==> src/rtl/fb_pkg.sv <==
// Shared types and limits for the two-port framebuffer arbiter.
package fb_pkg;

    localparam int unsigned X_W          = 9;
    localparam int unsigned Y_W          = 8;
    localparam int unsigned SCREEN_MAX_X = 319;
    localparam int unsigned SCREEN_MAX_Y = 199;

    typedef enum logic [1:0] {
        IDLE,
        ISSUE,
        WAIT,
        DONE
    } state_t;

    typedef enum logic {
        OP_READ,
        OP_WRITE
    } op_t;

    typedef struct packed {
        logic [X_W-1:0] x;
        logic [Y_W-1:0] y;
        op_t            op;
        logic           data;
    } req_t;

endpackage

==> src/rtl/fb_arbiter_if.sv <==
// Single-pixel strobe/ready port; the same protocol on requester and memory sides.
interface fb_arbiter_if;

    logic [fb_pkg::X_W-1:0] x;
    logic [fb_pkg::Y_W-1:0] y;
    logic                   read;
    logic                   write;
    logic                   in;
    logic                   out;
    logic                   rdy;

    modport master (
        output x, y, read, write, in,
        input  out, rdy
    );

    modport slave (
        input  x, y, read, write, in,
        output out, rdy
    );

endinterface

==> src/rtl/fb_req_slot.sv <==
// Pending-request slot for one requester: latches a strobe and holds it until cleared.
module fb_req_slot
    import fb_pkg::*;
(
    input  logic           clk,
    input  logic           rst,
    input  logic           read,
    input  logic           write,
    input  logic           data,
    input  logic [X_W-1:0] x,
    input  logic [Y_W-1:0] y,
    input  logic           clear,
    output logic           pending,
    output req_t           req,
    output logic           err
);

    logic strobe;
    logic busy;

    assign strobe = read | write;
    // A slot finishing this cycle can take the next strobe without losing it.
    assign busy   = pending & ~clear;

    always_ff @(posedge clk) begin
        if (rst) begin
            pending <= 1'b0;
            req     <= '0;
            err     <= 1'b0;
        end else begin
            if (strobe && !busy) begin
                pending  <= 1'b1;
                req.x    <= x;
                req.y    <= y;
                req.op   <= write ? OP_WRITE : OP_READ;
                req.data <= data;
            end else if (clear) begin
                pending <= 1'b0;
            end
            if (strobe && busy) begin
                err <= 1'b1;
            end
        end
    end

endmodule

==> src/rtl/fb_arbiter.sv <==
// Two-port framebuffer arbiter: scanout (port 0) has priority, GPU (port 1) is starvation-protected.
module fb_arbiter
    import fb_pkg::*;
#(
    parameter int unsigned MAX_X        = SCREEN_MAX_X,
    parameter int unsigned MAX_Y        = SCREEN_MAX_Y,
    parameter int unsigned STARVE_LIMIT = 4
) (
    input  logic         clk,
    input  logic         rst,
    fb_arbiter_if.slave  p0,
    fb_arbiter_if.slave  p1,
    fb_arbiter_if.master mem,
    output logic         err
);

    localparam int unsigned SW = $clog2(STARVE_LIMIT + 1);

    state_t         state;
    state_t         next_state;
    req_t           req0;
    req_t           req1;
    req_t           cur;
    logic           pend0;
    logic           pend1;
    logic           err0;
    logic           err1;
    logic           clear0;
    logic           clear1;
    logic           grant;
    logic           sel1;
    logic           oor;
    logic           rd_stb;
    logic           wr_stb;
    logic           rdy0;
    logic           rdy1;
    logic           out0;
    logic           out1;
    logic [SW-1:0]  starve;
    logic [X_W-1:0] x_b;
    logic [Y_W-1:0] y_b;
    logic           in_b;

    fb_req_slot u_slot0 (
        .clk     (clk),
        .rst     (rst),
        .read    (p0.read),
        .write   (p0.write),
        .data    (p0.in),
        .x       (p0.x),
        .y       (p0.y),
        .clear   (clear0),
        .pending (pend0),
        .req     (req0),
        .err     (err0)
    );

    fb_req_slot u_slot1 (
        .clk     (clk),
        .rst     (rst),
        .read    (p1.read),
        .write   (p1.write),
        .data    (p1.in),
        .x       (p1.x),
        .y       (p1.y),
        .clear   (clear1),
        .pending (pend1),
        .req     (req1),
        .err     (err1)
    );

    assign sel1 = pend1 && (!pend0 || (starve >= SW'(STARVE_LIMIT)));
    assign cur  = grant ? req1 : req0;
    assign oor  = (cur.x > X_W'(MAX_X)) || (cur.y > Y_W'(MAX_Y));
    assign err  = err0 | err1;

    always_ff @(posedge clk) begin
        if (rst) begin
            state <= IDLE;
        end else begin
            state <= next_state;
        end
    end

    always_comb begin
        next_state = state;
        unique case (state)
            IDLE:    if (pend0 || pend1) next_state = ISSUE;
            ISSUE:   next_state = oor ? DONE : WAIT;
            WAIT:    if (mem.rdy) next_state = DONE;
            DONE:    next_state = IDLE;
            default: next_state = IDLE;
        endcase
    end

    always_comb begin
        rd_stb = 1'b0;
        wr_stb = 1'b0;
        rdy0   = 1'b0;
        rdy1   = 1'b0;
        if (state == ISSUE && !oor) begin
            rd_stb = (cur.op == OP_READ);
            wr_stb = (cur.op == OP_WRITE);
        end
        if (state == DONE) begin
            rdy0 = ~grant;
            rdy1 = grant;
        end
    end

    assign clear0 = rdy0;
    assign clear1 = rdy1;

    // Grant, starve count and bus address are all decided at the IDLE->ISSUE edge
    // so the memory strobe in ISSUE sees stable address/data.
    always_ff @(posedge clk) begin
        if (rst) begin
            grant  <= 1'b0;
            starve <= '0;
            x_b    <= '0;
            y_b    <= '0;
            in_b   <= 1'b0;
        end else begin
            if (state == IDLE && (pend0 || pend1)) begin
                grant <= sel1;
                x_b   <= sel1 ? req1.x : req0.x;
                y_b   <= sel1 ? req1.y : req0.y;
                in_b  <= sel1 ? req1.data : req0.data;
            end
            if (!pend1) begin
                starve <= '0;
            end else if (state == IDLE) begin
                starve <= sel1 ? '0 : starve + 1'b1;
            end
        end
    end

    always_ff @(posedge clk) begin
        if (rst) begin
            out0 <= 1'b0;
            out1 <= 1'b0;
        end else if (cur.op == OP_READ) begin
            if (state == WAIT && mem.rdy) begin
                if (grant) out1 <= mem.out;
                else       out0 <= mem.out;
            end else if (state == ISSUE && oor) begin
                if (grant) out1 <= 1'b0;
                else       out0 <= 1'b0;
            end
        end
    end

    assign mem.x     = x_b;
    assign mem.y     = y_b;
    assign mem.in    = in_b;
    assign mem.read  = rd_stb;
    assign mem.write = wr_stb;
    assign p0.rdy    = rdy0;
    assign p1.rdy    = rdy1;
    assign p0.out    = out0;
    assign p1.out    = out1;

endmodule

==> src/flat_wrapper.sv <==
// flat-port wrapper written by rule: the top's interface ports become plain ports
module fb_arbiter_flat import fb_pkg::*;
#(
    parameter int unsigned MAX_X        = SCREEN_MAX_X,
    parameter int unsigned MAX_Y        = SCREEN_MAX_Y,
    parameter int unsigned STARVE_LIMIT = 4
)
  (clk, rst, err, p0_x, p0_y, p0_read, p0_write, p0_in, p0_out, p0_rdy, p1_x, p1_y, p1_read, p1_write, p1_in, p1_out, p1_rdy, mem_x, mem_y, mem_read, mem_write, mem_in, mem_out, mem_rdy);
  fb_arbiter_if p0_i ();
  fb_arbiter_if p1_i ();
  fb_arbiter_if mem_i ();
  input  logic clk;
  input  logic rst;
  output logic err;
  input wire logic [$bits(p0_i.x)-1:0] p0_x;
  input wire logic [$bits(p0_i.y)-1:0] p0_y;
  input wire logic [$bits(p0_i.read)-1:0] p0_read;
  input wire logic [$bits(p0_i.write)-1:0] p0_write;
  input wire logic [$bits(p0_i.in)-1:0] p0_in;
  output wire logic [$bits(p0_i.out)-1:0] p0_out;
  output wire logic [$bits(p0_i.rdy)-1:0] p0_rdy;
  input wire logic [$bits(p1_i.x)-1:0] p1_x;
  input wire logic [$bits(p1_i.y)-1:0] p1_y;
  input wire logic [$bits(p1_i.read)-1:0] p1_read;
  input wire logic [$bits(p1_i.write)-1:0] p1_write;
  input wire logic [$bits(p1_i.in)-1:0] p1_in;
  output wire logic [$bits(p1_i.out)-1:0] p1_out;
  output wire logic [$bits(p1_i.rdy)-1:0] p1_rdy;
  output wire logic [$bits(mem_i.x)-1:0] mem_x;
  output wire logic [$bits(mem_i.y)-1:0] mem_y;
  output wire logic [$bits(mem_i.read)-1:0] mem_read;
  output wire logic [$bits(mem_i.write)-1:0] mem_write;
  output wire logic [$bits(mem_i.in)-1:0] mem_in;
  input wire logic [$bits(mem_i.out)-1:0] mem_out;
  input wire logic [$bits(mem_i.rdy)-1:0] mem_rdy;
  assign p0_i.x = p0_x;
  assign p0_i.y = p0_y;
  assign p0_i.read = p0_read;
  assign p0_i.write = p0_write;
  assign p0_i.in = p0_in;
  assign p0_out = p0_i.out;
  assign p0_rdy = p0_i.rdy;
  assign p1_i.x = p1_x;
  assign p1_i.y = p1_y;
  assign p1_i.read = p1_read;
  assign p1_i.write = p1_write;
  assign p1_i.in = p1_in;
  assign p1_out = p1_i.out;
  assign p1_rdy = p1_i.rdy;
  assign mem_x = mem_i.x;
  assign mem_y = mem_i.y;
  assign mem_read = mem_i.read;
  assign mem_write = mem_i.write;
  assign mem_in = mem_i.in;
  assign mem_i.out = mem_out;
  assign mem_i.rdy = mem_rdy;
  fb_arbiter #(.MAX_X(MAX_X), .MAX_Y(MAX_Y), .STARVE_LIMIT(STARVE_LIMIT)) u_core (.clk(clk), .rst(rst), .p0(p0_i), .p1(p1_i), .mem(mem_i), .err(err));
endmodule
==> config.mk <==
export PLATFORM = asap7
export DESIGN_NAME = fb_arbiter_flat
export DESIGN_NICKNAME = d
export VERILOG_FILES = /design/src/rtl/fb_pkg.sv /design/src/rtl/fb_arbiter_if.sv /design/src/rtl/fb_req_slot.sv /design/src/rtl/fb_arbiter.sv /design/src/flat_wrapper.sv
export SDC_FILE = /design/constraint.sdc
export NUM_CORES = 1
export LEC_CHECK = 0
export ABC_CLOCK_PERIOD_IN_PS = 373
export BUFFER_PORTS_ARGS = -buffer_cell BUFx2_ASAP7_75t_R
export CORE_MARGIN = 2
export CORE_UTILIZATION = 51
export CORNER = WC
export CTS_CLUSTER_SIZE = 24
export DETAILED_ROUTE_END_ITERATION = 10
export GPL_ROUTABILITY_DRIVEN = 0
export GPL_TIMING_DRIVEN = 0
export PLACE_DENSITY_LB_ADDON = 0.05
export REMOVE_ABC_BUFFERS = 1
export SYNTH_ARGS = -nofsm -noshare
export SYNTH_HDL_FRONTEND = slang
export SYNTH_SLANG_ARGS = --single-unit
==> constraint.sdc <==
# times in ps, capacitances in fF
create_clock -name clk -period 373 [get_ports clk]
set_clock_uncertainty 5 [all_clocks]
set_input_delay 74.6 -clock clk [delete_from_list [all_inputs] [get_ports clk]]
set_output_delay 74.6 -clock clk [all_outputs]
set_load 5 [all_outputs]
### Word level (Yosys, flattened, before mapping)

Cells that the tools add are included.

| word-level totals | value |
|---|---|
| bits in registers | 68 |
| input bits | 44 |
| output and inout bits | 25 |
| word-level logic and storage cells | 90 |

| operators by class | value |
|---|---|
| add/sub/neg operators | 1 |
| magnitude comparators | 3 |
| equal/unequal tests | 5 |
| muxes and demuxes | 27 |
| bitwise logic cells | 10 |
| reduce and logical (&&, ||, !) cells | 24 |

Operators by type and width:

| cell | count |
|---|---|
| $mux 1 | 20 |
| $mux 19 | 1 |
| $gt 9x9->1 const B | 1 |
| $logic_and 1x1->1 | 9 |
| $mux 9 | 1 |
| $gt 8x8->1 const B | 1 |
| $mux 8 | 1 |
| $pmux 2 s4 | 1 |
| $reduce_and 3->1 | 2 |
| $reduce_bool 2->1 | 3 |
| $not 1->1 | 5 |
| $eq 2x2->1 const B | 2 |
| $logic_not 1->1 | 4 |
| $mux 2 | 2 |
| $add 3x1->3 const B | 1 |
| $ge 3x3->1 const B | 1 |
| $logic_or 1x1->1 | 3 |
| $mux 3 | 1 |
| $or 1x1->1 | 3 |
| $and 1x1->1 | 2 |
| $eq 2x1->1 const B | 1 |
| $logic_not 2->1 | 1 |
| $ne 2x1->1 const B | 1 |
| $ne 2x2->1 const B | 1 |
| other kinds (2) | 2 |

### Depth between registers and ports, before layout

Gate-level depths: netlist (run 1).

| depth | value |
|---|---|
| depth in word-level cells | 7 |
| mapped depth | 8 |
| gate-level depth less buffers | 5 |

### Modules after synthesis

A second synthesis (run 1) with hierarchy kept.

| unflattened totals | value |
|---|---|
| cells, all modules | 435 |
| area, all modules | 54.077 um2 |

By module, submodules not included:

| module | instances | cells each | area an instance (um2) | seq. area each (um2) |
|---|---|---|---|---|
| fb_req_slot | 2 | 112 | 14.303 | 6.124 |
| fb_arbiter | 1 | 211 | 25.471 | 7.582 |

### Worst setup path after synthesis (run 1)

No wires, ideal clock.

| path | value |
|---|---|
| path type | flip-flop to flip-flop |
| start | register u_core.state[0] |
| end | register u_core.u_slot1.req[5] (netlist name) |
| setup time | 26.8 ps |
| arrival | 380.0 ps |
| data required time | 341.2 ps |
| setup slack | -38.8 ps |
| stages on the path, launching flop included | 9 |
| buffers on the path | 3 |
| clock period less this slack | 411.8 ps |
| cell sequence | DFFHQNx1 -> BUFx6f -> NOR3x2 -> OR2x6 -> OAI21x1 -> BUFx6f -> NAND2x1 -> OA211x2 -> BUFx6f |

| between the ends | value |
|---|---|
| word-level cells in the longest chain between the ends | 6 |

RTL lines:

| what | RTL line | RTL |
|---|---|---|
| from (decl) | fb_arbiter.sv:19 | `state_t state;` |
| from (signal assigned) | fb_arbiter.sv:81 | `state <= next_state;` |
| $eq 2x2->1 | fb_arbiter.sv:105 | `if (state == DONE) begin` |
| $mux 1 | fb_arbiter.sv:105 |  |
| net p1_rdy | flat_wrapper.sv:28 | `output wire logic [$bits(p1_i.rdy)-1:0] p1_rdy;` |
| $not 1->1 | fb_req_slot.sv:23 | `assign busy = pending & ~clear;` |
| $and 1x1->1 | fb_req_slot.sv:23 |  |
| $logic_not 1->1 | fb_req_slot.sv:31 | `if (strobe && !busy) begin` |
| $logic_and 1x1->1 | fb_req_slot.sv:31 |  |
| to (decl) | fb_req_slot.sv:14 | `output req_t req,` |

The timed path passes the listed nets, and every way through them passes these cells.
A chain may end at the register's enable or synchronous reset.

### Worst setup path in the final report (run 1)

| path | value |
|---|---|
| start | register u_core.u_slot1.req[7] (netlist name) |
| end | output mem_read |

| between the ends | value |
|---|---|
| word-level cells in the longest chain between the ends | 6 |

RTL lines:

| what | RTL line | RTL |
|---|---|---|
| $mux 19 | fb_arbiter.sv:73 | `assign cur = grant ? req1 : req0;` |
| $gt 8x8->1 | fb_arbiter.sv:74 | `assign oor = (cur.x > X_W'(MAX_X)) \|\| (cur.y > Y_W'(MAX_Y));` |
| $logic_or 1x1->1 | fb_arbiter.sv:74 |  |
| $logic_not 1->1 | fb_arbiter.sv:101 | `if (state == ISSUE && !oor) begin` |
| $logic_and 1x1->1 | fb_arbiter.sv:101 |  |
| $mux 1 | fb_arbiter.sv:101 |  |
| to (decl) | flat_wrapper.sv:31 | `output wire logic [$bits(mem_i.read)-1:0] mem_read;` |

No other way between the ends.

==> results.json, run 1 <==
{
  "endpoint_kind": "output pin",
  "vias_per_cell": 6.57,
  "initialDrtViolationCount": 49,
  "status": "finished with violations",
  "min_period_ps": 506,
  "routed-wl-m3_um": 450,
  "violations": "setup timing",
  "hold_class": "input pin to register",
  "pin_count": 69,
  "grt_pass1_wl_um": 1520,
  "synth_cell_type_count": 25,
  "ir_drop_uv": 2750,
  "clkTransAtPathRegs_ps": 55,
  "cts_htree_levels": 3,
  "crit_chain": "AND3x1, OR3x1, AO32x1, OA211x2, BUFx6f",
  "die_area_um2": 188,
  "nets": 470,
  "synth_cells": 354,
  "wl_per_cell_um": 2.02,
  "fin_crit_sh_pct": 136,
  "worstReg2RegStart": "u_core.state[1]",
  "dp_hpwl_um": 655,
  "cts_buffer_depth": 2,
  "clockRootBuffer": "BUFx2",
  "clk_latency_ps": 95,
  "cap_violations": 0,
  "crit_fanout": 3,
  "syn_to_final_growth_pct": 23.1,
  "worstMarginPinSlew_ps": 238,
  "hold_path_depth": 2,
  "slowest_stage": "DFFHQNx1",
  "finalHoldViolCount": 0,
  "diodes": 0,
  "ant_nets": 0,
  "cp.arrival_ps": 426,
  "die_w_um": 13.7,
  "cts_tree": "built",
  "grtUsageTotal_pct": 6.22,
  "fin_util_pct": 65.1,
  "worstPathRequired_ps": 293,
  "coreArea_um2": 91.3,
  "fmax_ghz": 1.98,
  "start_kind": "register",
  "reg2reg_to": "u_core.u_slot0.req[13]",
  "regToRegSetupSlack_ps": -66,
  "overflow": 0,
  "seq_area_frac_synth_pct": 41.1,
  "p_leak_nw": 724,
  "final_layout_size_suffix_gt1_share_pct": 58.1,
  "netlist_area_um2": 48.3,
  "slew-limit-headroom_pct": 25.7,
  "synth_area_leaders": "DFFHQNx1, OA211x2, NAND2x1, AOI211x1, BUFx2",
  "setup_viol": 61,
  "routed-wl-m4_um": 89,
  "synth_warnings": 1,
  "grt_max_degree": 31,
  "min_to": "u_core.u_slot1.req[15]",
  "num-fill-cells": 502,
  "numCtsBuffers": 9,
  "initial_core_util_pct": 52.8,
  "postSynthAreaPerCell_um2": 0.136,
  "m2_length_um": 403,
  "power_mw": 0.474,
  "synth_top_area_share_pct": 41.1,
  "grt_pass1_vias": 2948,
  "clock-sinks": 68,
  "max_stage_delay_ps": 103,
  "final_common_cell": "BUFx2",
  "yosys_register_bits": 68,
  "num_vias": 3283,
  "powerDensity_mw_per_mm2": 7970,
  "reg2regPathDepth": 10,
  "finalWorstSetupSlack_ps": -133,
  "dieHeight_um": 13.7,
  "final_cell_mix": "BUFx2, DFFHQNx1, OA211x2",
  "route.detailed.drc": 0,
  "wl_um": 1010,
  "critical_path_class": "register to output pin",
  "row_count": 35,
  "io_buffers": 68,
  "rsz0062_at_grt": "true",
  "firstDrtPassIters": 4,
  "synth_top_area_cell": "DFFHQNx1",
  "worstHoldStart": "p1_x[5]",
  "drv_slew": 0
}
==> cells in the mapped netlist, drive strengths merged <==
cell	count
OA21	5
AND4	1
OR4	1
NOR3	1
AND2	7
OR2	20
OA211	58
OR3	3
BUF	62
DFFHQN	68
NAND2	43
AOI211	18
AND3	5
AOI21	11
OAI21	3
AO32	2
AO21	10
OR5	1
INV	29
NOR2	6
==> critical path, delay by kind of cell, from the launching register on <==
kind / cells / cell delay [ps]
DFF: 1 / 103
buffers and inverters: 1 / 32
AOI/OAI and AO/OA: 2 / 113
and+or+nand+nor: 2 / 82
==> where the power goes <==
group / internal [mW] / total (mW) / switching, mW / leakage, nW
registers: 0.194 / 0.208 / 0.0144 / 193
clock network: 0.0647 / 0.124 / 0.0593 / 31.5
logic: 0.0749 / 0.141 / 0.0658 / 500
total: 0.333 / 0.474 / 0.139 / 724
==> area by class of cell <==
type | count | area (um2) | area share [%]
clock inverters | 1 | 0.102 | 0.172
multi-input cells | 196 | 22.1 | 37.2
well taps | 70 | 2.04 | 3.43
clock buffers | 14 | 1.69 | 2.85
inverters | 29 | 1.30 | 2.18
flip-flops and latches | 68 | 19.9 | 33.5
repair buffers | 122 | 12.3 | 20.7
==> cell families after synthesis <==
logic type / share of synthesized area [%]
buf+inv: 15.0
simple gates: 16.7
compound gates: 27.3
flops: 41.1
==> through the flow <==
| stage | hold WS, ps | cell area [um2] | worst slack [ps] | TNS (ps) | instances |
|---|---|---|---|---|---|
| 6_report | 15.7 | 59.4 | -133 | -3054 | 500 |
| 5_1_grt | 5.12 | 59.4 | -147 | -3706 | 500 |
| 4_1_cts | 3.64 | 56.9 | -133 | -3004 | 478 |
| 3_5_place_dp | 79.7 | 50.8 | -160 | -4417 | 439 |
| 3_3_place_gp | 80.3 | 49.3 | -179 | -9049 | 430 |
| 2_1_floorplan | 60.9 | 42.3 | -97.6 | -4111 | 292 |
==> flip-flops by register name, indices dropped and copies added, names as in the netlist, 2 cells and up <==
| name | flops |
|---|---|
| u_core.u_slot1.req | 19 |
| u_core.mem.x | 9 |
| u_core.u_slot0.req | 19 |
| u_core.state | 2 |
| u_core.mem.y | 8 |
| u_core.starve | 3 |
==> routing by layer <==
layer / track usage, % / vias to the layer above / share of wire [%]
M2: 13.3 / 1744 / 40
M5: 3.31 / 0 / 6.5
M3: 11.1 / 161 / 45
M6: 0 / 0 / 0
M1: - / 1321 / -
M7: 0 / - / 0
M4: 3.01 / 57 / 8.8
==> worst max path at each step <==
| stage | start | slack [ps] | depth (start not counted) | endpoint |
|---|---|---|---|---|
| final | u_core.u_slot1.req[7] | -133 | 5 | mem_read |
| after global routing | u_core.u_slot1.req[7] | -147 | 5 | mem_read |
| after CTS | u_core.u_slot1.req[7] | -133 | 5 | mem_read |
| after detailed placement | u_core.state[0] | -160 | 4 | u_core.grant |
| after global placement | rst | -179 | 3 | u_core.p0.out |
| after floorplan | u_core.state[0] | -98 | 4 | u_core.grant |
==> repair_timing <==
item | in CTS | in global routing
endpoints found under the setup margin | 63 | 60
endpoints found under the hold margin | 0 | 4
resized for setup | 48 | 22
pin swaps | 13 | 34
hold buffers | 0 | 4
setup buffers | 22 | 19
gates cloned | 2 | 3
(Power assumes the default switching activity.)
==> inputs of run 2 (changes only) <==
Settings changed: PLACE_DENSITY_LB_ADDON 0.05 to 0.1.
==> run 2 against run 1 <==
Compared with the run above: the run still ends with setup timing unresolved; first-iteration DRC count up 96%; clock power down 9%; global-route usage up 0.40 points; utilization up 1.4 points; register-to-register slack better by 9 ps; via count up 2.6%; cell count up 1.4%; critical path depth unchanged; combinational power up 6%; routed wire length up 4.9%; fmax up 1.6%; power down 0.43%; critical path type unchanged; highest routed layer unchanged.
==> results.json, run 2 (same netlist as run 1, synthesis figures left out) <==
{
  "cap_violations": 0,
  "ant_nets": 0,
  "grt_pass1_vias": 3101,
  "worstPathRequired_ps": 293,
  "max_stage_delay_ps": 98,
  "drv_slew": 0,
  "hold_class": "input pin to register",
  "slowest_stage": "DFFHQNx1",
  "worstMarginPinSlew_ps": 237,
  "cp.arrival_ps": 418,
  "setup_viol": 58,
  "wl_per_cell_um": 2.09,
  "final_layout_size_suffix_gt1_share_pct": 61.1,
  "cts_tree": "built",
  "final_common_cell": "BUFx2",
  "post-place-cells": 438,
  "final_cells": 507,
  "clkTransAtPathRegs_ps": 52,
  "crit_chain": "AND3x1, OR3x1, AO32x1, OA211x2, BUFx6f",
  "num-fill-cells": 480,
  "status": "finished with violations",
  "critPathBufInv": 1,
  "clockRootBuffer": "BUFx2",
  "row_count": 35,
  "pin_count": 69,
  "finalWorstSetupSlack_ps": -125,
  "grt_pass1_wl_um": 1610,
  "firstDrtPassIters": 4,
  "coreArea_um2": 91.3,
  "num_vias": 3369,
  "powerDensity_mw_per_mm2": 7770,
  "route.detailed.drc": 0,
  "initial_core_util_pct": 52.8,
  "rsz0062_at_grt": "true",
  "cts_buffer_depth": 2,
  "numCtsBuffers": 9,
  "crit_family": "compound AO/OA/AOI/OAI gates",
  "violations": "setup timing",
  "syn_to_final_growth_pct": 25.7,
  "critical_path_class": "register to output pin",
  "hold_buffers": 0,
  "p_leak_nw": 737,
  "nets": 476,
  "place_ws_ps": -156,
  "dieHeight_um": 13.7,
  "start_kind": "register",
  "final_cell_mix": "BUFx2, DFFHQNx1, OA211x2",
  "fin_crit_sh_pct": 133,
  "fmax_ghz": 2.01,
  "reg_top3": "u_core.u_slot0.req x19, u_core.u_slot1.req x19, u_core.mem.x x9",
  "diodes": 0,
  "min_period_ps": 498,
  "io_buffers": 68,
  "grt_max_degree": 28,
  "dp_hpwl_um": 661,
  "clock-sinks": 68,
  "wl_um": 1060,
  "crit_fanout": 3,
  "initialDrtViolationCount": 96,
  "vias_per_cell": 6.64,
  "grtUsageTotal_pct": 6.63,
  "endpoint_kind": "output pin",
  "die_area_um2": 188,
  "ir_drop_uv": 2790,
  "overflow": 0,
  "clk_latency_ps": 98,
  "die_w_um": 13.7,
  "cts_htree_levels": 3,
  "finalHoldViolCount": 0,
  "slew-limit-headroom_pct": 25.8
}
==> run 2: cell types whose count changed in the layout (fill, tap and decap cells not counted), sizes merged <==
cell,before,now
BUF,136,142
INV,30,31
==> run 2: worst min-delay path, delay by kind of cell <==
kind	cells	cell delay [ps]
AO/OA/AOI/OAI	1	15
buffers and inverters	1	28
AND/OR/NAND/NOR	1	20
==> run 2: where the power goes <==
group / internal, mW / leakage (nW) / switching (mW)
sequential: 0.194 / 192 / 0.0139
clock: 0.0529 / 26.2 / 0.0605
combinational: 0.0802 / 519 / 0.0696
total: 0.327 / 737 / 0.144
==> run 2: final timing paths <==
path,startpoint,to,slack [ps],depth (start not counted)
worst max register to register,u_core.state[1],u_core.u_slot0.req[3],-57,10
worst min-delay path,p1_read,u_core.u_slot1.pending,9,3
worst min register to register,u_core.mem.x[4],u_core.mem.x[4],80,1
worst max-delay path,u_core.u_slot1.req[7],mem_read,-125,5
==> run 2: through the flow <==
step / setup TNS [ps] / hold slack [ps] / instance area, um2 / util, % / total power, mW
2_1_floorplan: -4111 / 60.9 / 42.3 / - / 0.294
5_1_grt: -2759 / 0.707 / 60.7 / 66.4 / 0.486
3_3_place_gp: -9042 / 80.2 / 49.3 / 54.0 / 0.322
6_report: -2160 / 9.07 / 60.7 / 66.4 / 0.472
4_1_cts: -1614 / 6.61 / 56.9 / 62.3 / 0.452
3_5_place_dp: -4812 / 80.1 / 50.5 / 55.3 / 0.324
==> run 2: routing by layer <==
| metal | wire length, um | vias to the layer above | part of all wire, % | GRT usage (%) |
|---|---|---|---|---|
| M5 | 72 | 0 | 6.8 | 3.71 |
| M6 | 0 | 0 | 0 | 0 |
| M7 | 0 | - | 0 | 0 |
| M3 | 483 | 182 | 46 | 12.0 |
| M2 | 394 | 1798 | 37 | 13.9 |
| M4 | 107 | 55 | 10 | 3.07 |
| M1 | - | 1334 | - | - |
==> run 2: repair_timing <==
item,CTS,global route
endpoints found under the setup margin,63,59
resized for setup,45,40
gates cloned,4,4
setup buffers,31,17
hold endpoints to repair,0,0
pin swaps,34,7
==> run 2: final cells by class <==
type | instances | area [um2] | share of cell area (%)
Inverter | 29 | 1.28 | 2.11
Clock inverter | 2 | 0.146 | 0.240
Sequential cell | 68 | 19.9 | 32.8
Timing Repair Buffer | 128 | 13.0 | 21.4
Clock buffer | 14 | 1.46 | 2.40
Multi-Input combinational cell | 196 | 22.9 | 37.7
Tap cell | 70 | 2.04 | 3.36
